[src/rtl/management_arbiter.sv]
// Two-port arbiter sharing the core management port between the JTAG debug
// controller and the host bus bridge, with a stall timeout on the core side.
module management_arbiter #(
  parameter int unsigned TIMEOUT_CYCLES = 255,
  parameter int unsigned FIXED_PRIORITY = 0
) (
  input  logic        clk,
  input  logic        rst_n,
  input  logic        jtag_request,
  input  logic        jtag_writeEnable,
  input  logic [3:0]  jtag_byteSelect,
  input  logic [19:0] jtag_address,
  input  logic [31:0] jtag_writeData,
  output logic [31:0] jtag_readData,
  output logic        jtag_ack,
  output logic        jtag_error,
  input  logic        host_request,
  input  logic        host_writeEnable,
  input  logic [3:0]  host_byteSelect,
  input  logic [19:0] host_address,
  input  logic [31:0] host_writeData,
  output logic [31:0] host_readData,
  output logic        host_ack,
  output logic        host_error,
  output logic        core_enable,
  output logic        core_writeEnable,
  output logic [3:0]  core_byteSelect,
  output logic [19:0] core_address,
  output logic [31:0] core_writeData,
  input  logic [31:0] core_readData,
  input  logic        core_ready,
  output logic [1:0]  probe_grant
);

  typedef enum logic [1:0] {IDLE, ISSUE, RESPOND} stateT;

  localparam logic [15:0] LAST_COUNT = 16'(TIMEOUT_CYCLES - 1);

  stateT       state, stateNext;
  logic        owner, ownerNext;
  logic        lastGrant, lastGrantNext;
  logic [15:0] count, countNext;
  logic        latchWe, latchWeNext;
  logic [3:0]  latchBs, latchBsNext;
  logic [19:0] latchAddr, latchAddrNext;
  logic [31:0] latchWd, latchWdNext;
  logic [31:0] capData, capDataNext;
  logic        capError, capErrorNext;
  logic        grantHost;
  logic        issueActive;
  logic        respondActive;

  // Owner and lastGrant encode the port as 0 = jtag, 1 = host.
  always_ff @(posedge clk or negedge rst_n) begin
    if (!rst_n) begin
      state     <= IDLE;
      owner     <= 1'b0;
      lastGrant <= 1'b1;
      count     <= '0;
      latchWe   <= 1'b0;
      latchBs   <= '0;
      latchAddr <= '0;
      latchWd   <= '0;
      capData   <= '0;
      capError  <= 1'b0;
    end else begin
      state     <= stateNext;
      owner     <= ownerNext;
      lastGrant <= lastGrantNext;
      count     <= countNext;
      latchWe   <= latchWeNext;
      latchBs   <= latchBsNext;
      latchAddr <= latchAddrNext;
      latchWd   <= latchWdNext;
      capData   <= capDataNext;
      capError  <= capErrorNext;
    end
  end

  always_comb begin
    grantHost = host_request;
    if (jtag_request && host_request) begin
      grantHost = (FIXED_PRIORITY != 0) ? 1'b0 : !lastGrant;
    end
  end

  always_comb begin
    stateNext     = state;
    ownerNext     = owner;
    lastGrantNext = lastGrant;
    countNext     = count;
    latchWeNext   = latchWe;
    latchBsNext   = latchBs;
    latchAddrNext = latchAddr;
    latchWdNext   = latchWd;
    capDataNext   = capData;
    capErrorNext  = capError;
    case (state)
      IDLE: begin
        if (jtag_request || host_request) begin
          ownerNext     = grantHost;
          countNext     = '0;
          latchWeNext   = grantHost ? host_writeEnable : jtag_writeEnable;
          latchBsNext   = grantHost ? host_byteSelect  : jtag_byteSelect;
          latchAddrNext = grantHost ? host_address     : jtag_address;
          latchWdNext   = grantHost ? host_writeData   : jtag_writeData;
          stateNext     = ISSUE;
        end
      end
      // Ready has priority over the terminal count so a late completion still succeeds.
      ISSUE: begin
        if (core_ready) begin
          capDataNext  = latchWe ? 32'h0 : core_readData;
          capErrorNext = 1'b0;
          stateNext    = RESPOND;
        end else if (count == LAST_COUNT) begin
          capDataNext  = 32'hFFFF_FFFF;
          capErrorNext = 1'b1;
          stateNext    = RESPOND;
        end else begin
          countNext = count + 16'd1;
        end
      end
      RESPOND: begin
        lastGrantNext = owner;
        stateNext     = IDLE;
      end
      default: stateNext = IDLE;
    endcase
  end

  // Outputs decode from registered state only, so reset clears them without a clock.
  always_comb begin
    issueActive      = (state == ISSUE);
    respondActive    = (state == RESPOND);
    core_enable      = issueActive;
    core_writeEnable = issueActive && latchWe;
    core_byteSelect  = issueActive ? latchBs : 4'h0;
    core_address     = issueActive ? latchAddr : 20'h0;
    core_writeData   = (issueActive && latchWe) ? latchWd : 32'h0;
    probe_grant      = 2'b00;
    if (issueActive || respondActive) begin
      probe_grant = owner ? 2'b10 : 2'b01;
    end
    jtag_ack      = respondActive && !owner;
    host_ack      = respondActive && owner;
    jtag_readData = jtag_ack ? capData : 32'h0;
    host_readData = host_ack ? capData : 32'h0;
    jtag_error    = jtag_ack && capError;
    host_error    = host_ack && capError;
  end

endmodule

[config.mk]
export PLATFORM = asap7
export DESIGN_NAME = management_arbiter
export DESIGN_NICKNAME = d
export VERILOG_FILES = /design/src/rtl/management_arbiter.sv
export SDC_FILE = /design/constraint.sdc
export NUM_CORES = 1
export LEC_CHECK = 0
export CAP_MARGIN = 20
export CORE_MARGIN = 1
export CORE_UTILIZATION = 55
export CORNER = BC
export CTS_CLUSTER_DIAMETER = 5
export DETAILED_ROUTE_END_ITERATION = 6
export DONT_BUFFER_PORTS = 1
export GPL_ROUTABILITY_DRIVEN = 0
export GPL_TIMING_DRIVEN = 1
export PLACE_DENSITY = 0.8
export SYNTH_ARGS = -nofsm -noshare
export SYNTH_HDL_FRONTEND = slang
export SYNTH_SLANG_ARGS = --single-unit
export TNS_END_PERCENT = 20
[constraint.sdc]
# times in ps, capacitances in fF
create_clock -name clk -period 260 [get_ports clk]
set_clock_uncertainty 10 [all_clocks]
set_input_delay 39 -clock clk [delete_from_list [all_inputs] [get_ports clk]]
set_output_delay 39 -clock clk [all_outputs]
set_load 10 [all_outputs]
==> flow_summary.toml, run 1 <==
[run_status]
outcome = "complete, but fails checks"
violations = "setup timing"

[worst_setup_path]
crit_top_cell = "BUFx6f"
crit_arrival_ps = 223
cp-end-kind = "output pin"
cp.required_ps = 211
worstSetupEndpoint = "core_writeData[31]"
cp.buffers_inverters = 5
cp_slowest_cell = "DFFASRHQNx1"
crit_type = "flop to output pin"
reg2reg_from = "state[1]"
cp.depth = 7
critPathTopFamily = "buffers and inverters"
startpoint_type = "flop"
ff2ff_path_depth = 7
r2r_end = "latchAddr[11]"
crit_start = "state[0]"
critical_path.max_fanout = 5
reg2reg_slack_ps = 11
crit_chain = "BUFx3 > OR3x2 > BUFx6f > BUFx6f > BUFx3 > NOR2x2 > BUFx6f"
max_stage_delay_ps = 47

[route]
drc = 0
initialDrtViolationCount = 284
m2Wirelength_um = 818
dr_wl_m4_um = 468
wl_m3_um = 1630
vias_per_cell = 7.39
wl_per_cell_um = 2.51
ant_nets = 0
drtPass1Iterations = 4
drt_wl_total_um = 3090
vias = 9099

[clocking]
insertion_delay_ps = 50
cts_max_level = 3
path_clk_slew_ps = 25
clock_sinks = 110
cts_tree = "built"
cts_root_buf = "BUFx4"
cts-buffers-inserted = 9
cts_max_path_buffers = 2

[finish]
seqCellArea_um2 = 41.7
multiInputGateArea_um2 = 47.7
layout-drive-gt1-share_pct = 47.0
fin_nets = 1281
utilization_pct = 81.5
stdcell_count = 1231
area_growth_syn_to_layout_pct = 45.3
fin_area_um2 = 139
nFillCells = 530
most-common-layout-cells = "BUFx2, DFFASRHQNx1, TIEHIx1"
n_antenna_cell = 0
final_common_cell = "BUFx2"

[sta]
grt_setup_unrepaired = "true"
setup_viol = 88
finalCritPeriodShare_pct = 104
slew_violations = 0
relSlewSlack_pct = 22.0
finalHoldViolCount = 0
setup_slack_ps = -11.6
max_freq_mhz = 3680
tightestPinTransition_ps = 250
finalCriticalPeriod_ps = 272

[floorplanning]
fp.dieH_um = 15.2
ios = 279
core_area_um2 = 170
dieArea_um2 = 230
fp-row-count = 48
die_x_um = 15.2
initial_core_util_pct = 56.1

[synthesis]
synth.cell_area_um2 = 95.4
ys_types = 27
synth.ff_latch_count = 110
syn_avg_cell_area_um2 = 0.134
synthCells = 711
synth-seq-area-share_pct = 43.7
ys.warnings.count = 1

[power_and_ir_drop]
p_per_area_mw_per_mm2 = 36800
finalPower_mw = 5.10
p_leak_nw = 78.8
vdd_drop_max_mv = 11.1

[placed_design]
hpwl_um = 1700
portBuffers = 0
dp_slack_ps = 12.7
dp_cells = 998
placed_cell_area_um2 = 111

[grt]
grt_pass1_vias = 8100
grt_start_max_net_pins = 111
grt_pass1_wl_um = 3970
grt_remaining_overflow = 0
grt_usage_pct = 13.4

[run]
drv_cap = 0

[min_path]
hp-class = "input port to asynchronous set/reset pin"
## cells by family after synthesis
logic type | Yosys count | synth area share (%)
other cells | 1 | 0.0459
compound gates | 225 | 26.4
simple gates | 221 | 20.7
buf+inv | 154 | 9.11
flops | 110 | 43.7
## synth_stat cells, drive strengths merged
master / number / area, um^2
DFFASRHQN: 110 / 41.7
INV: 98 / 4.32
NOR2: 96 / 8.40
NAND2: 67 / 5.92
AOI21: 65 / 7.58
OA211: 57 / 6.65
BUF: 56 / 4.37
OA21: 40 / 4.08
AND3: 31 / 2.71
AO21: 29 / 2.54
OAI21: 17 / 1.98
AO32: 8 / 0.933
OR2: 7 / 0.612
OR3: 7 / 0.612
OR4: 6 / 0.612
AOI211: 5 / 0.875
AOI22: 3 / 0.437
OR5: 3 / 0.350
AND2: 2 / 0.175
NAND3: 2 / 0.321
AO221: 1 / 0.146
TIEHI: 1 / 0.0437
## worst min-delay path by stage
stage / startpoint / endpoint / cells after the start / slack (ps)
floorplan: rst_n / lastGrant / 0 / 3
global placement: rst_n / capError / 0 / 20
detailed placement: rst_n / capData[20] / 0 / 19
CTS: core_readData[29] / capData[29] / 3 / 0.04
global route: rst_n / capData[17] / 3 / -1
finish: rst_n / capData[17] / 3 / 1
## area by class of cell
cell class / instances / area share, %
clock buffers: 12 / 1.08
clock inverters: 4 / 0.463
inverters: 98 / 3.20
multi-input cells: 447 / 34.4
flip-flops and latches: 110 / 30.1
well taps: 96 / 2.02
tie cells: 110 / 3.47
repair buffers: 354 / 25.2
## power by group
part,switching [mW],leakage (nW),total [mW],internal [mW]
sequential,0.358,13.0,1.44,1.08
clock,0.231,1.56,0.389,0.158
combinational,1.90,64.2,3.27,1.37
## layer usage
metal	vias to the layer above	part of all wire [%]	GRT usage, %
M1	3080	-	-
M6	0	0	0
M2	4792	26	26.2
M5	2	5.8	4.60
M4	204	15	5.43
M7	-	0	0
M3	1021	53	29.0
## state kept, by name, indices dropped and copies added, names as in the netlist
name,count
capData,32
capError,1
count,16
lastGrant,1
latchAddr,20
latchBs,4
latchWd,32
latchWe,1
owner,1
state,2
## metrics by stage
stage	hold slack (ps)	setup TNS, ps
global route	-1.07	-1046
global placement	20.1	0
floorplan	3.21	0
CTS	0.0382	-65.4
finish	1.24	-356
detailed placement	18.6	0
## worst register-to-register path, stage delays in order (launching register included)
cell	delay, ps
DFFASRHQNx1	51
BUFx3	17
BUFx3	14
AND2x2	20
OAI21x1	45
BUFx6f	40
AOI21x1	27
BUFx2	15
## repair_timing
action | CTS | global route
endpoints found under the hold margin | 199 | 8
hold buffers | 184 | 4
endpoints found under the setup margin | 112 | 169
setup buffers | 2 | 23
pin swaps | 1 | 15
gates cloned | 0 | 4
Power figures use the tool's default switching activity.
==> run 2, diff against run 1 <==
CORE_ASPECT_RATIO = 0.8   (was not set)
==> flow_summary.toml, run 2 (synthesized netlist as in run 1, its figures left out) <==
[run_status]
outcome = "complete, but fails checks"
violations = "setup timing"

[floorplanning]
ios = 279
dieArea_um2 = 230
fp-row-count = 43
initial_core_util_pct = 55.9
core_area_um2 = 171
die_x_um = 16.7
fp.dieH_um = 13.8

[power_and_ir_drop]
finalPower_mw = 4.74
p_per_area_mw_per_mm2 = 35700
vdd_drop_max_mv = 16.3
p_leak_nw = 74.0

[route]
vias_per_cell = 7.19
vias = 8504
initialDrtViolationCount = 256
m2Wirelength_um = 745
drtPass1Iterations = 4
ant_nets = 0
drt_wl_total_um = 2700
drc = 0
wl_per_cell_um = 2.28
wl_m3_um = 1370
dr_wl_m4_um = 423

[finish]
nFillCells = 598
area_growth_syn_to_layout_pct = 39.5
fin_area_um2 = 133
fin_nets = 1243
final_common_cell = "BUFx2"
n_antenna_cell = 0
layout-drive-gt1-share_pct = 43.8
seqCellArea_um2 = 41.7
most-common-layout-cells = "BUFx2, DFFASRHQNx1, TIEHIx1"
stdcell_count = 1183
reg_top3 = "capData: 32 flops, latchWd: 32 flops, latchAddr: 20 flops"
multiInputGateArea_um2 = 47.1

[sta]
tightestPinTransition_ps = 189
slew_violations = 0
relSlewSlack_pct = 41.1
setup_viol = 95
finalHoldViolCount = 0
finalCriticalPeriod_ps = 271
setup_slack_ps = -10.6
whs_ps = 2.11
finalCritPeriodShare_pct = 104
max_freq_mhz = 3700
grt_setup_unrepaired = "true"

[clocking]
cts_max_path_buffers = 2
path_clk_slew_ps = 23
cts_tree = "built"
cts_root_buf = "BUFx4"
clock_sinks = 110
cts-buffers-inserted = 9
insertion_delay_ps = 51
cts_max_level = 3

[min_path]
hp-class = "input port to flop"

[worst_setup_path]
crit_type = "flop to output pin"
startpoint_type = "flop"
cp-end-kind = "output pin"
cp_slowest_cell = "DFFASRHQNx1"
cp.required_ps = 211
critical_path.max_fanout = 30
crit_chain = "BUFx6f > NAND2x1 > BUFx10 > NOR2x1 > BUFx3"
crit_arrival_ps = 222
max_stage_delay_ps = 49

[grt]
grt_remaining_overflow = 0
grt_usage_pct = 13.1
grt_pass1_vias = 8023
grt_pass1_wl_um = 3950
grt_start_max_net_pins = 111

[placed_design]
portBuffers = 0
placed_cell_area_um2 = 109
dp_cells = 969
hpwl_um = 1670

[run]
drv_cap = 0
[run 2: cell count changes in the layout (fill, tap and decap cells not counted), sizes merged]
| cell | delta |
|---|---|
| INV | -1 |
| BUF | -36 |
| OA21 | -1 |
[run 2: path summary, 6_finish.rpt]
kind,start,endpoint,slack (ps),cells after the start
setup / recovery,state[1],core_address[7],-11,5
hold / removal,jtag_writeData[30],latchWd[30],2,4
setup reg to reg,state[0],latchWd[28],-1,6
hold reg to reg,latchAddr[18],latchAddr[18],31,1
max in group asynchronous,rst_n,lastGrant,159,3
min in group asynchronous,rst_n,latchWd[2],4,3
[run 2: critical path, delay by kind of cell, from the launching register on]
family,cells,cell delay (ps)
and+or+nand+nor,2,32
buffers and inverters,3,67
DFF,1,49
[run 2: per-stage QoR]
step	TNS (ps)	setup slack, ps	util (%)
after floorplan	0	17.1	-
after global placement	0	16.2	64.2
after detailed placement	0	9.28	64.2
after CTS	-32.5	-3.97	73.9
after global routing	-1052	-16.3	78.0
final	-373	-10.6	78.0
[run 2: area by class of cell]
class	instances	share of cell area [%]
Inverter	98	3.28
Clock inverter	3	0.395
Tie cell	110	3.62
Tap cell	86	1.89
Timing Repair Buffer	317	23.0
Sequential cell	110	31.3
Multi-Input combinational cell	446	35.4
Clock buffer	13	1.11
[run 2: repair_timing]
action                                  in CTS  in global routing
hold buffers                               186                  1
hold endpoints to repair                   199                  4
setup buffers                                2                  4
endpoints found under the setup margin     115                147
pin swaps                                    0                 15
gates cloned                                 0                  5
[run 2: routing by layer]
| layer | up-vias | GRT usage, % |
|---|---|---|
| M1 | 3002 | - |
| M2 | 4432 | 26.1 |
| M3 | 864 | 26.7 |
| M4 | 204 | 6.41 |
| M5 | 2 | 4.96 |
| M6 | 0 | 0 |
| M7 | - | 0 |
[run 2: power by group]
group	leakage [nW]	total, mW	internal (mW)	switching, mW
logic	59.6	2.97	1.19	1.78
clock network	1.40	0.366	0.146	0.220
registers	13.0	1.41	1.08	0.324
total	74.0	4.74	2.42	2.32
==> run 3, diff against run 2 <==
CELL_PAD_IN_SITES_DETAIL_PLACEMENT = 1   (was not set)
CELL_PAD_IN_SITES_GLOBAL_PLACEMENT = 2   (was not set)
CORE_UTILIZATION = 39   (was 55)
PLACE_DENSITY = 0.89   (was 0.8)
==> flow_summary.toml, run 3 (synthesized netlist as in run 1, its figures left out) <==
[route]
top_layer_used = "M5"
vias = 8701
wl_per_cell_um = 2.48
wl_m3_um = 1570
vias_per_cell = 6.98
initialDrtViolationCount = 284
drt_wl_total_um = 3090
dr_wl_m4_um = 342
drc = 0
ant_nets = 0
drtPass1Iterations = 4
m2Wirelength_um = 1020

[floorplanning]
dieArea_um2 = 311
fp-row-count = 51
ios = 279
fp.dieH_um = 16.0
die_x_um = 19.5
initial_core_util_pct = 39.7
core_area_um2 = 240

[sta]
tightestPinTransition_ps = 217
finalCriticalPeriod_ps = 265
setup_slack_ps = -4.56
max_freq_mhz = 3780
slew_violations = 0
finalHoldViolCount = 0
setup_viol = 32
grt_setup_unrepaired = "true"
finalCritPeriodShare_pct = 102
relSlewSlack_pct = 32.3

[finish]
multiInputGateArea_um2 = 45.5
seqCellArea_um2 = 41.7
fin_nets = 1291
most-common-layout-cells = "BUFx2, DFFASRHQNx1, TIEHIx1"
area_growth_syn_to_layout_pct = 41.9
layout-drive-gt1-share_pct = 43.8
nFillCells = 1715
n_antenna_cell = 0
final_common_cell = "BUFx2"
reg_top3 = "capData: 32 flops, latchWd: 32 flops, latchAddr: 20 flops"
fin_area_um2 = 135

[grt]
grt_remaining_overflow = 0
grt_usage_pct = 11.3
grt_start_max_net_pins = 108
grt_pass1_wl_um = 4500
grt_pass1_vias = 8262

[worst_setup_path]
cp.required_ps = 211
startpoint_type = "flop"
ff2ff_path_depth = 8
crit_arrival_ps = 216
crit_type = "flop to output pin"
critical_path.max_fanout = 8
cp-end-kind = "output pin"

[clocking]
cts_max_level = 3
cts_root_buf = "BUFx4"
insertion_delay_ps = 52
cts_tree = "built"
cts-buffers-inserted = 9
cts_max_path_buffers = 2
clock_sinks = 110
path_clk_slew_ps = 28

[min_path]
hp-class = "input port to flop"
min_path_cells = 4

[placed_design]
hpwl_um = 1840
placed_cell_area_um2 = 112
portBuffers = 0

[power_and_ir_drop]
p_leak_nw = 75.4
finalPower_mw = 4.79
vdd_drop_max_mv = 8.11
p_per_area_mw_per_mm2 = 35400

[run_status]
outcome = "complete, but fails checks"
violations = "setup timing"

[run]
drv_cap = 0
-- run 3: changes by cell type in the layout (fill, tap and decap cells not counted), moves of 2 or more --
cell and delta:
AND3x4 -8, AND3x2 -9, NOR2x2 -11, AND3x1 +17, BUFx3 +38, INVx5 +2
NOR2x1 +11, BUFx2 +12
-- run 3: area by class of cell --
class | count | share of cell area [%]
clock buffer | 10 | 0.851
tie | 110 | 3.56
clock inverter | 5 | 0.528
multi-input combinational | 446 | 33.6
inverter | 98 | 3.22
sequential | 110 | 30.8
tap | 102 | 2.20
timing repair buffer | 365 | 25.2
-- run 3: metrics by stage --
stage | hold WS, ps | std cells | TNS (ps) | utilization [%] | setup slack [ps]
6_report | 1.09 | 1246 | -49.8 | 56.3 | -4.56
5_1_grt | 0.240 | 1246 | -545 | 56.3 | -10.8
4_1_cts | 0.136 | 1230 | -24.4 | 54.5 | -1.88
3_5_place_dp | 15.2 | 1012 | 0 | 46.8 | 17.5
3_3_place_gp | 15.9 | 1012 | 0 | 46.8 | 24.7
2_1_floorplan | 3.21 | 820 | 0 | - | 17.1
-- run 3: worst max-delay path, cell delays in order (launching register included) --
cell and delay [ps]:
DFFASRHQNx1 52, BUFx6f 19, OR3x2 33, BUFx4f 23
NOR2x1 10, BUFx3 22
-- run 3: worst paths after layout --
kind / start / endpoint / slack, ps
worst max-delay path: state[1] / host_readData[22] / -5
worst min-delay path: jtag_writeData[30] / latchWd[30] / 1
worst max register to register: state[1] / latchWd[17] / 7
worst min register to register: latchWd[24] / latchWd[24] / 31
max in group asynchronous: rst_n / lastGrant / 132
min in group asynchronous: rst_n / latchWd[29] / 13
-- run 3: layer usage --
metal	track usage, %	up-vias
M7	0	-
M6	0	0
M5	3.70	0
M4	4.81	192
M3	23.9	663
M2	22.9	4749
M1	-	3097
-- run 3: repair_timing --
action	CTS	global route
setup buffers	4	8
gates cloned	4	2
endpoints found under the setup margin	111	105
hold buffers	195	6
endpoints found under the hold margin	200	12
pin swaps	2	3
-- run 3: where the power goes --
group	total (mW)	leakage (nW)	switching, mW	internal (mW)
registers	1.39	13.0	0.306	1.08
logic	3.05	61.1	1.81	1.23
clock network	0.355	1.31	0.230	0.126
